--- src/rtl/gen_1101_tx.sv ---
// Serial frame transmitter: 1101 marker, payload MSB-first, then GAP_BITS guard zeros.
// First marker bit on dout the cycle after load&&ready; ready stays low for the whole frame, and load is not queued.
module gen_1101_tx #(
   parameter int DATA_W   = 8,
   parameter int GAP_BITS = 2
) (
   input  logic              clk,
   input  logic              rst_n,
   input  logic [DATA_W-1:0] data_in,
   input  logic              load,
   output logic              ready,
   output logic              dout,
   output logic              dout_en,
   output logic              frame_done
);

   localparam int DCW = $clog2(DATA_W + 1);
   localparam int GCW = $clog2(GAP_BITS + 1);
   localparam logic [DCW-1:0] DATA_LAST = DCW'(DATA_W - 1);
   localparam logic [GCW-1:0] GAP_LAST  = GCW'(GAP_BITS - 1);
   localparam logic [3:0]     MARKER    = 4'b1101;

   typedef enum logic [1:0] {IDLE, SYNC, DATA, GAP} state_t;

   state_t            state, state_nxt;
   logic [1:0]        sync_cnt, sync_nxt;
   logic [DCW-1:0]    data_cnt, data_nxt;
   logic [GCW-1:0]    gap_cnt, gap_nxt;
   logic [DATA_W-1:0] shreg, sh_nxt;
   logic              dout_nxt, en_nxt, fd_nxt;

   always_ff @(posedge clk or negedge rst_n) begin
      if (!rst_n) begin
         state      <= IDLE;
         sync_cnt   <= '0;
         data_cnt   <= '0;
         gap_cnt    <= '0;
         shreg      <= '0;
         dout       <= 1'b0;
         dout_en    <= 1'b0;
         frame_done <= 1'b0;
      end else begin
         state      <= state_nxt;
         sync_cnt   <= sync_nxt;
         data_cnt   <= data_nxt;
         gap_cnt    <= gap_nxt;
         shreg      <= sh_nxt;
         dout       <= dout_nxt;
         dout_en    <= en_nxt;
         frame_done <= fd_nxt;
      end
   end

   // Outputs are registered, so they are derived from the next state and next counters.
   always_comb begin
      state_nxt = state;
      sync_nxt  = sync_cnt;
      data_nxt  = data_cnt;
      gap_nxt   = gap_cnt;
      sh_nxt    = shreg;
      dout_nxt  = 1'b0;
      en_nxt    = 1'b0;
      fd_nxt    = 1'b0;

      case (state)
         IDLE: begin
            if (load) begin
               state_nxt = SYNC;
               sync_nxt  = '0;
               sh_nxt    = data_in;
            end
         end
         SYNC: begin
            if (sync_cnt == 2'd3) begin
               state_nxt = DATA;
               data_nxt  = '0;
            end else begin
               sync_nxt = sync_cnt + 2'd1;
            end
         end
         DATA: begin
            if (data_cnt == DATA_LAST) begin
               state_nxt = GAP;
               gap_nxt   = '0;
            end else begin
               data_nxt = data_cnt + 1'b1;
               sh_nxt   = shreg << 1;
            end
         end
         GAP: begin
            if (gap_cnt == GAP_LAST) begin
               state_nxt = IDLE;
            end else begin
               gap_nxt = gap_cnt + 1'b1;
            end
         end
         default: begin
            state_nxt = IDLE;
            sync_nxt  = '0;
            data_nxt  = '0;
            gap_nxt   = '0;
            sh_nxt    = '0;
         end
      endcase

      case (state_nxt)
         SYNC: begin
            dout_nxt = MARKER[2'd3 - sync_nxt];
            en_nxt   = 1'b1;
         end
         DATA: begin
            dout_nxt = sh_nxt[DATA_W-1];
            en_nxt   = 1'b1;
            fd_nxt   = (data_nxt == DATA_LAST);
         end
         default: begin
            dout_nxt = 1'b0;
            en_nxt   = 1'b0;
            fd_nxt   = 1'b0;
         end
      endcase
   end

   assign ready = (state == IDLE);

endmodule

--- config.mk ---
export PLATFORM = ihp-sg13g2
export DESIGN_NAME = gen_1101_tx
export DESIGN_NICKNAME = d
export VERILOG_FILES = /design/src/rtl/gen_1101_tx.sv
export SDC_FILE = /design/constraint.sdc
export NUM_CORES = 1
export LEC_CHECK = 0
export BUFFER_PORTS_ARGS = -buffer_cell sg13g2_buf_4
export CORE_AREA = 25 25 88 91
export DETAILED_ROUTE_END_ITERATION = 10
export DIE_AREA = 0 0 113 116
export PLACE_DENSITY = 0.69
export REMOVE_ABC_BUFFERS = 1
export SLEW_MARGIN = 20
export SYNTH_ARGS = -nofsm -noshare
export SYNTH_HDL_FRONTEND = slang
export SYNTH_SLANG_ARGS = --single-unit
--- constraint.sdc ---
create_clock -name clk -period 1.8 [get_ports clk]
set_input_delay 0.27 -clock clk [delete_from_list [all_inputs] [get_ports clk]]
set_output_delay 0.27 -clock clk [all_outputs]
set_load 0.005 [all_outputs]
==> results of run 1 <==
## how the worst max path moves through the flow
stage | slack (ps) | depth (start not counted) | to
floorplan | 870 | 5 | dout$_DFF_PN0_
detailed placement | 680 | 6 | shreg[2]$_DFFE_PN0P_
finish | 660 | 7 | dout$_DFF_PN0_
CTS | 660 | 7 | dout$_DFF_PN0_
global placement | 710 | 6 | shreg[1]$_DFFE_PN0P_
global route | 550 | 7 | dout$_DFF_PN0_
## sequential cells by signal (all words and copies together), names as in the netlist
name        flops
data_cnt        4
dout            1
dout_en         1
frame_done      1
gap_cnt         2
shreg           8
state           2
sync_cnt        2
## per-layer routing
| metal | share of wire | vias up | wire (um) | global-route usage |
|---|---|---|---|---|
| Metal1 | - | 421 | - | - |
| Metal2 | 0.53 | 357 | 1549 | 0.08158 |
| Metal3 | 0.45 | 15 | 1301 | 0.05487 |
| Metal4 | 0.020 | 0 | 57 | 0 |
| Metal5 | 0 | - | 0 | 0 |
## cell usage in the layout (no fill, tap or decap), drive strengths merged
cell / netlist / final
or2: 2 / 2
xnor2: 1 / 1
inv: 13 / 16
a21o: 3 / 3
nand3: 2 / 2
and2: 1 / 1
nor2b: 3 / 3
and4: 2 / 2
a21oi: 6 / 6
nor3: 3 / 3
nor2: 9 / 9
a22oi: 8 / 8
a221oi: 1 / 1
dfrbpq: 21 / 21
o21ai: 15 / 15
buf: 4 / 25
nand2: 7 / 7
nand2b: 5 / 5
## Yosys cell counts (all sizes together)
library cell / count
a21o: 3
a21oi: 6
a221oi: 1
a22oi: 8
and2: 1
and4: 2
buf: 4
dfrbpq: 21
inv: 13
nand2: 7
nand2b: 5
nand3: 2
nor2: 9
nor2b: 3
nor3: 3
o21ai: 15
or2: 2
xnor2: 1
## cells by family after synthesis
| kind of cell | synth area share |
|---|---|
| simple gates | 0.1706 |
| compound gates | 0.1823 |
| flops | 0.5593 |
| buf+inv | 0.07989 |
| xor+xnor | 0.007891 |
## power breakdown
group	total [mW]	switching [mW]	internal, mW
clock network	0.163	0.102	0.0605
logic	0.448	0.242	0.206
registers	0.982	0.0863	0.896
total	1.59	0.430	1.16
## worst max-delay path: stages (launching register included)
cell and delay [ps]:
dfrbpq_1 220, buf_1 120, nand2b_2 150, nor2_2 90, buf_1 150, a22oi_1 90, nor2b_1 100, o21ai_1 80
## cell type report
cell class                      count  area (um2)
Multi-Input combinational cell     68       664.1
Timing Repair Buffer               20       246.8
Clock inverter                      3       16.33
Fill cell                         229        1938
Sequential cell                    21        1029
Clock buffer                        5       45.36
Inverter                           13       70.76
==> summary.txt, run 1 <==
Finish
  • Layout Area Growth over Synthesis: 12.62%
  • Share of cells above drive strength 1: 0.2000
  • Layout Cells excl Fill: 130
  • Nets: 140
  • # diodes: 0
  • Finished Cell Area: 2072 um2
  • Finished Core Util: 0.5167

Power and ir drop
  • Final Power: around 1.6 mW
  • Worst vdd ir: 14.78 mV
  • LEAKAGE: 132.6 nW
  • Power Density: 768.8 nW/um2

STA
  • Max-fanout violation count: 0
  • Slew headroom: 0.9159
  • Slew Viols, Final: 0
  • Final Critical Period: about 1100 ps
  • Worst-Margin Slew: 210.9 ps
  • Setup_tns: 0 ps
  • Final setup vio count: 0
  • F_max: around 880 MHz
  • RSZ-0062 raised after global routing: false
  • Min Hold Slack: 227.3 ps
  • Post-Route Skew: 5.645 ps
  • Final Hold Vio Count: 0
  • Final WS setup: 658.8 ps
  • Final Cycle Share: 0.6340

Worst setup path
  • Maximum fanout along the worst path: 7
  • Worst EP required: between 1500 and 2000 ps
  • Kind of end point of the critical path: flip-flop
  • Reg2reg end: dout$_DFF_PN0_
  • Crit start category: flip-flop
  • Reg2reg setup slack: 660 ps
  • Worst Path Arrival: 1220 ps
  • CP Launch Point: state[1]$_DFF_PN0_
  • CP Class: reg2reg
  • RR Startpoint: state[1]$_DFF_PN0_
  • Cells on worst reg2reg path: 7

Detailed routing
  • Pre-Repair DR Iteration Count: 4
  • Post-DR vias/cell: ~6.1
  • DRC violation count after routing: 0
  • Initial DRC Count: 43
  • Antenna violation net count after detailed routing: 0
  • WL per Instance: about 22 um
  • Total wire length: between 2000 and 3000 um
  • Routed vias: ~790

Global route
  • Vias in the first global route: 795
  • First-pass GRT wire length: 4694 um
  • Total global-route track usage: 0.03350
  • Total gr overflow: 0
  • Initial antenna violation count: 0
  • Largest net degree at the start of global routing: 9

Placed design
  • Placed insts: 122
  • Area after DPL: just over 2000 um2
  • Number of port buffers: 14
  • GP Congestion: 0.4991
  • Post-DP HPWL: 2270 um
  • Post-Place Worst Slack: 676.8 ps

Synthesis
  • Main area contributors after synthesis: dfrbpq_1 (56%), o21ai_1 (7.4%), a22oi_1 (4.7%)
  • #FFs+latches synth: 21
  • Post-Syn Instances: 106
  • Synth warn: 1
  • Seq/Total Area, Yosys: 0.5593
  • Synthesized area: around 1800 um2
  • Top-area cell type share of the netlist area: 0.5593
  • Yosys top cell by area: dfrbpq_1
  • Post-Syn Area per Cell: 17.36 um2
  • Yosys cell types: 25

Clock tree
  • Sink Count: 21
  • # hold bufs at CTS: 0
  • Clock Latency Late Sink: 200 ps
  • H-tree levels: 2
  • Setup Buffers After CTS: 0
  • Post-CTS resize count: 0
  • Clock transition at path regs: 60 ps
  • Longest Clk Path Bufs: 2
  • TritonCTS clock tree: done
  • CTS Buf Count: 5
  • Clock Root Buffer: buf_2

Floorplanning
  • Num tapcells: 0
  • IO Pins: 15
  • Rows: 17
  • Initial Utilization: 0.4588
  • DIE AREA: 13110 um2
  • Chip Height: ~120 um
  • Core area: 4010 um2
  • Die W: 113 um

Hold path
  • Hold Path End: shreg[0]$_DFFE_PN0P_
  • Hold_sp: data_in[0]
  • Hold Crit Class: in2reg
  • Hold Path Stages: 3

Status
  • Status: finished, final reports clean

Flow run
  • Max_cap viols: 0
Power figures use the tool's default switching activity.
==> run 2, diff against run 1 <==
Clock period 1.8 ns to 1.15 ns, I/O delays scaled along.
==> summary.txt, run 2 (synthesis gave the netlist of run 1 again) <==
Status
  • Status: finished, final reports clean

Detailed routing
  • Routed vias: 795 (+0.25%)
  • WL per Instance: 21.80 um (-2.5%)
  • Post-DR vias/cell: 5.977 (-2.0%)
  • DRC violation count after routing: 0 (unchanged)
  • Antenna violation net count after detailed routing: 0 (unchanged)
  • Total wire length: 2900 um (-0.24%)
  • Initial DRC Count: 51 (+19%)
  • Pre-Repair DR Iteration Count: 4 (unchanged)

Worst setup path
  • Delay-heaviest family, CP: buffers and inverters
  • Worst Path Arrival: 830 ps (-390 ps)
  • Most common cell on crit path: buf_1
  • Number of cells on the critical path: 4 (-3)
  • Worst EP required: 980 ps (-890 ps)
  • Slowest CP cell: dfrbpq_1
  • CP Cell Sequence: buf_1 > buf_1 > nor2_1 > buf_4
  • Crit start category: flip-flop
  • CP Launch Point: state[0]$_DFF_PN0_
  • RR Startpoint: state[0]$_DFF_PN0_
  • Cells on worst reg2reg path: 6 (-1)
  • CP peak stage delay: 190 ps (-30 ps)
  • CP Class: reg2out
  • Kind of end point of the critical path: output port
  • Maximum fanout along the worst path: 7 (unchanged)
  • WP buf/inv: 3 (+1)

Floorplanning
  • Num tapcells: 0 (unchanged)
  • Initial Utilization: 0.4588 (unchanged)
  • Rows: 17 (unchanged)
  • Chip Height: 116 um (unchanged)
  • Core area: 4010 um2 (unchanged)
  • IO Pins: 15 (unchanged)
  • Die W: 113 um (unchanged)
  • DIE AREA: 13110 um2 (unchanged)

Global route
  • Initial antenna violation count: 0 (unchanged)
  • First-pass GRT wire length: 4766 um (+1.5%)
  • Total global-route track usage: 0.03327 (-0.0002348)
  • Total gr overflow: 0 (unchanged)
  • Largest net degree at the start of global routing: 9 (unchanged)
  • Vias in the first global route: 823 (+3.5%)

STA
  • Max-fanout violation count: 0 (unchanged)
  • Post-Route Skew: 5.411 ps (-0.2345 ps)
  • F_max: 996.7 MHz
  • Final Hold Vio Count: 0 (unchanged)
  • Setup_tns: 0 ps (unchanged)
  • Final setup vio count: 0 (unchanged)
  • Final Critical Period: 1003 ps
  • Worst-Margin Slew: 222.1 ps (+11.19 ps)
  • Final WS setup: 146.7 ps (-512.1 ps)
  • RSZ-0062 raised after global routing: false
  • Final Cycle Share: 0.8724
  • Slew Viols, Final: 0 (unchanged)
  • Slew headroom: 0.9114 (-0.004461)

Finish
  • Finished Cell Area: 2094 um2 (+1.1%)
  • Top reg by flops: shreg
  • Multi-input logic area: 664.1 um2 (unchanged)
  • # diodes: 0 (unchanged)
  • Layout Area Growth over Synthesis: 13.81%
  • Most common cell after layout, fill and taps aside: dfrbpq_1
  • FF/Latch Area: 1029 um2 (unchanged)
  • Nets: 143 (+2.1%)
  • Fill cells: 229 (unchanged)
  • Most frequent cells in the layout: dfrbpq_1 (21), inv_1 (16), o21ai_1 (15), buf_4 (14), buf_1 (9)
  • Largest registers: shreg x8, data_cnt x4
  • Number of flip-flops under the largest register name: 8 (unchanged)
  • Share of cells above drive strength 1: 0.1955 (-0.004511)
  • Finished Core Util: 0.5222 (+0.005430)

Clock tree
  • CTS Buf Count: 5 (unchanged)
  • H-tree levels: 2 (unchanged)
  • Clock Root Buffer: buf_2
  • Longest Clk Path Bufs: 2 (unchanged)
  • Setup Buffers After CTS: 0 (unchanged)
  • # hold bufs at CTS: 0 (unchanged)
  • Sink Count: 21 (unchanged)
  • Clock transition at path regs: 60 ps (about the same)
  • Post-CTS resize count: 0 (unchanged)
  • Clock Latency Late Sink: 200 ps (about the same)
  • TritonCTS clock tree: done

Flow run
  • Max_cap viols: 0 (unchanged)

Placed design
  • Post-Place Worst Slack: 202.4 ps (-474.4 ps)
  • GP Congestion: 0.5026 (+0.70%)
  • Post-DP HPWL: 2293 um (+1.0%)
  • Area after DPL: 2032 um2 (+1.1%)
  • Number of port buffers: 14 (unchanged)

Power and ir drop
  • Power Density: 1197 nW/um2 (+56%)
  • LEAKAGE: 131.0 nW (-1.2%)
  • Worst vdd ir: 10.28 mV (-30%)

Hold path
  • Hold_sp: data_in[0]
  • Hold Crit Class: in2reg
  • Hold Path Stages: 3 (unchanged)
## run 2: cell count changes in the layout (fill, tap and decap cells not counted), sizes merged
cell,change
buf,+3
## run 2: worst min-delay path, delay by kind of cell
kind	cells	cell delay, ps
buf+inv	1	60
compound gates	1	40
simple gates	1	30
## run 2: worst paths after layout
kind | to | slack (ps)
setup / recovery | ready | 150
hold / removal | shreg[0]$_DFFE_PN0P_ | 130
setup reg to reg | data_cnt[1]$_DFF_PN0_ | 170
hold reg to reg | gap_cnt[1]$_DFFE_PN0P_ | 300
max in group asynchronous | shreg[3]$_DFFE_PN0P_ | 690
min in group asynchronous | state[1]$_DFF_PN0_ | 170
## run 2: layer usage
metal   vias to the layer above  wire length (um)  track usage  share of wire
Metal5                        -                 0            0              0
Metal4                        0                40            0          0.014
Metal3                       13              1317      0.05291           0.45
Metal2                      355              1542      0.08298           0.53
Metal1                      427                 -            -              -
## run 2: report_power, final
group | internal, mW | total [mW] | switching [mW]
logic | 0.337 | 0.737 | 0.400
registers | 1.40 | 1.52 | 0.115
clock network | 0.0946 | 0.254 | 0.159
## run 2: layout make-up
| type | count | share of cell area |
|---|---|---|
| sequential | 21 | 0.4913 |
| multi-input combinational | 68 | 0.3172 |
| timing repair buffer | 23 | 0.1282 |
| inverter | 13 | 0.03380 |
| clock buffer | 5 | 0.02166 |
| clock inverter | 3 | 0.007799 |
## run 2: through the flow
step           total power, mW  hold slack [ps]  instances
2_1_floorplan            1.998            268.1        102
3_3_place_gp             2.262            283.6        125
3_5_place_dp             2.271            284.6        125
4_1_cts                  2.522            123.8        133
5_1_grt                  2.659            121.6        133
6_report                 2.507            129.9        133
==> run 3, diff against run 2 <==
Settings changed: ABC_AREA set to 1, PLACE_DENSITY 0.69 to not set, PLACE_DENSITY_LB_ADDON set to 0.1.
==> summary.txt, run 3 <==
Synthesis
  • Yosys top cell by area: dfrbpq_1
  • Synthesized area: 1869 um2 (+1.6%)
  • Yosys cell types: 16 (-36%)
  • Synth warn: 1 (unchanged)
  • Post-synth top cells: nand2_1 (24), dfrbpq_1 (21), inv_1 (18)
  • Main area contributors after synthesis: dfrbpq_1 (55%), nand2_1 (9.3%), o21ai_1 (6.8%)
  • Post-Syn Area per Cell: 15.44 um2 (-11%)
  • Post-synth top flop: dfrbpq_1
  • Post-Syn Instances: 121 (+14%)
  • Most frequent cell after synthesis: nand2_1
  • Top-area cell type share of the netlist area: 0.5506 (-0.008711)
  • Seq/Total Area, Yosys: 0.5506 (-0.008711)
  • #FFs+latches synth: 21 (unchanged)

Clock tree
  • H-tree levels: 2 (unchanged)
  • Sink Count: 21 (unchanged)
  • Post-CTS resize count: 0 (unchanged)
  • CTS Buf Count: 5 (unchanged)
  • # hold bufs at CTS: 0 (unchanged)
  • Setup Buffers After CTS: 0 (unchanged)
  • Longest Clk Path Bufs: 2 (unchanged)
  • Clock Latency Late Sink: 190 ps (about the same)
  • Clock Root Buffer: buf_2
  • Clock transition at path regs: 60 ps (about the same)
  • TritonCTS clock tree: done

STA
  • Setup_tns: 0 ps (unchanged)
  • Slew headroom: 0.9115 (about the same)
  • Min Hold Slack: 150.8 ps (+20.94 ps)
  • RSZ-0062 raised after global routing: false
  • Final Critical Period: 983.8 ps (-19.47 ps)
  • Post-Route Skew: 5.609 ps (+0.1984 ps)
  • F_max: 1016 MHz (+2.0%)
  • Worst-Margin Slew: 221.9 ps (-0.1662 ps)
  • Max-fanout violation count: 0 (unchanged)
  • Final Hold Vio Count: 0 (unchanged)
  • Final setup vio count: 0 (unchanged)
  • Slew Viols, Final: 0 (unchanged)
  • Final Cycle Share: 0.8555 (-0.01693)

Worst setup path
  • CP Cell Sequence: nor2_2 > nand2_2 > o21ai_1 > nor3_2 > nand2_1 > nor2_1
  • Slowest CP cell: dfrbpq_1
  • Cells on worst reg2reg path: 6 (unchanged)
  • Kind of end point of the critical path: flip-flop
  • Maximum fanout along the worst path: 6 (-1)
  • Reg2reg setup slack: 170 ps (about the same)
  • Reg2reg end: frame_done$_DFF_PN0_
  • RR Startpoint: state[1]$_DFF_PN0_
  • Worst EP required: 1220 ps (+240 ps)
  • Crit start category: flip-flop
  • CP Class: reg2reg
  • CP peak stage delay: 290 ps (+100 ps)
  • Worst Path Arrival: 1050 ps (+220 ps)

Flow run
  • Max_cap viols: 0 (unchanged)

Detailed routing
  • Post-DR vias/cell: 5.434 (-9.1%)
  • Total wire length: 2901 um (about the same)
  • Initial DRC Count: 67 (+31%)
  • WL per Instance: 20.01 um (-8.2%)
  • DRC violation count after routing: 0 (unchanged)
  • Antenna violation net count after detailed routing: 0 (unchanged)
  • Pre-Repair DR Iteration Count: 4 (unchanged)
  • Routed vias: 788 (-0.88%)

Finish
  • # diodes: 0 (unchanged)
  • Fill cells: 233 (+1.7%)
  • Nets: 155 (+8.4%)
  • Largest registers: shreg x8, data_cnt x4
  • Layout Area Growth over Synthesis: 14.95%
  • Number of flip-flops under the largest register name: 8 (unchanged)
  • Top reg by flops: shreg
  • Most frequent cells in the layout: nand2_1 (24), inv_1 (21), dfrbpq_1 (21), o21ai_1 (14), buf_4 (14)
  • Share of cells above drive strength 1: 0.2966 (+0.1011)
  • Most common cell after layout, fill and taps aside: nand2_1

Global route
  • Largest net degree at the start of global routing: 9 (unchanged)
  • Vias in the first global route: 801 (-2.7%)
  • Total global-route track usage: 0.03342 (+0.0001566)
  • Initial antenna violation count: 0 (unchanged)
  • Total gr overflow: 0 (unchanged)
  • First-pass GRT wire length: 4752 um (-0.29%)

Hold path
  • Hold Path Stages: 3 (unchanged)
  • Hold Crit Class: in2reg
  • Hold_sp: data_in[0]
  • Hold Path End: shreg[0]$_DFFE_PN0P_

Floorplanning
  • Initial Utilization: 0.4661 (+0.007240)
  • Num tapcells: 0 (unchanged)
  • Die W: 113 um (unchanged)
  • Rows: 17 (unchanged)
  • Core area: 4010 um2 (unchanged)
  • Chip Height: 116 um (unchanged)
  • DIE AREA: 13110 um2 (unchanged)
  • IO Pins: 15 (unchanged)

Placed design
  • GP Congestion: 0.4639 (-7.7%)
  • Number of port buffers: 14 (unchanged)
  • Post-DP HPWL: 2295 um (about the same)

Power and ir drop
  • Sw Share: 0.2774 (+0.008727)
  • Clock share of power: 0.104 (+0.003)
  • Psw: 0.6735 mW (about the same)
  • Worst vdd ir: 6.820 mV (-34%)
  • Power Density: 1130 nW/um2 (-5.6%)
  • Final Power: 2.428 mW (-3.2%)
  • Flop pwr share: 0.617 (+0.012)
  • Power share of the combinational group: 0.279 (-0.015)
  • Pint: 1.754 mW (-4.3%)
  • LEAKAGE: 126.6 nW (-3.3%)

Status
  • Status: finished, final reports clean
run 3: how the worst max path moves through the flow:
| stage | from | endpoint | slack (ps) | cells after the start |
|---|---|---|---|---|
| CTS | state[1]$_DFF_PN0_ | frame_done$_DFF_PN0_ | 140 | 6 |
| floorplan | state[1]$_DFF_PN0_ | frame_done$_DFF_PN0_ | 340 | 6 |
| finish | state[1]$_DFF_PN0_ | frame_done$_DFF_PN0_ | 170 | 6 |
| global route | state[1]$_DFF_PN0_ | frame_done$_DFF_PN0_ | 40 | 6 |
| global placement | state[1]$_DFF_PN0_ | frame_done$_DFF_PN0_ | 170 | 6 |
| detailed placement | state[1]$_DFF_PN0_ | frame_done$_DFF_PN0_ | 170 | 6 |
run 3: logic make-up (layout without fill, tap and decap cells):
| group | Yosys count | after routing | synth area share |
|---|---|---|---|
| and+or+nand+nor | 54 | 54 | 0.2534 |
| DFF | 21 | 21 | 0.5506 |
| buffers and inverters | 23 | 47 | 0.07574 |
| AOI/OAI and AO/OA | 23 | 23 | 0.1203 |
run 3: through the flow:
step                      cells  cell area (um2)  utilization  setup slack, ps
after detailed placement    137             2087       0.5204            167.0
after CTS                   145             2148       0.5357            140.1
after floorplan             121             1869            -            340.7
after global routing        145             2148       0.5357            40.43
final                       145             2148       0.5357            166.2
after global placement      137             2087       0.5204            173.5
run 3: per-layer routing:
layer	vias up	part of all wire	GRT usage	routed length (um)
Metal1	440	-	-	-
Metal2	336	0.56	0.08333	1611
Metal3	10	0.43	0.05319	1247
Metal4	2	0.013	0	38
Metal5	-	0.0010	0	3
run 3: area by class of cell:
type                       count  area, um2  area share
sequential                    21       1029      0.4789
multi-input combinational     77      698.5      0.3252
timing repair buffer          16      217.7      0.1014
inverter                      23      141.5     0.06588
clock buffer                   5      45.36     0.02111
clock inverter                 3      16.33    0.007601
run 3: power by group through the flow:
stage                     logic, mW  registers [mW]  clock network, mW
after global routing          0.767            1.52              0.295
after detailed placement      0.683            1.52                  0
final                         0.677            1.50              0.254
after CTS                     0.682            1.50              0.265
after global placement        0.677            1.51                  0
after floorplan               0.480            1.49                  0
run 3: critical path: cells and delay by family, from the launching register on:
family	cells	cell delay [ps]
and+or+nand+nor	5	450
DFF	1	290
AOI/OAI and AO/OA	1	130
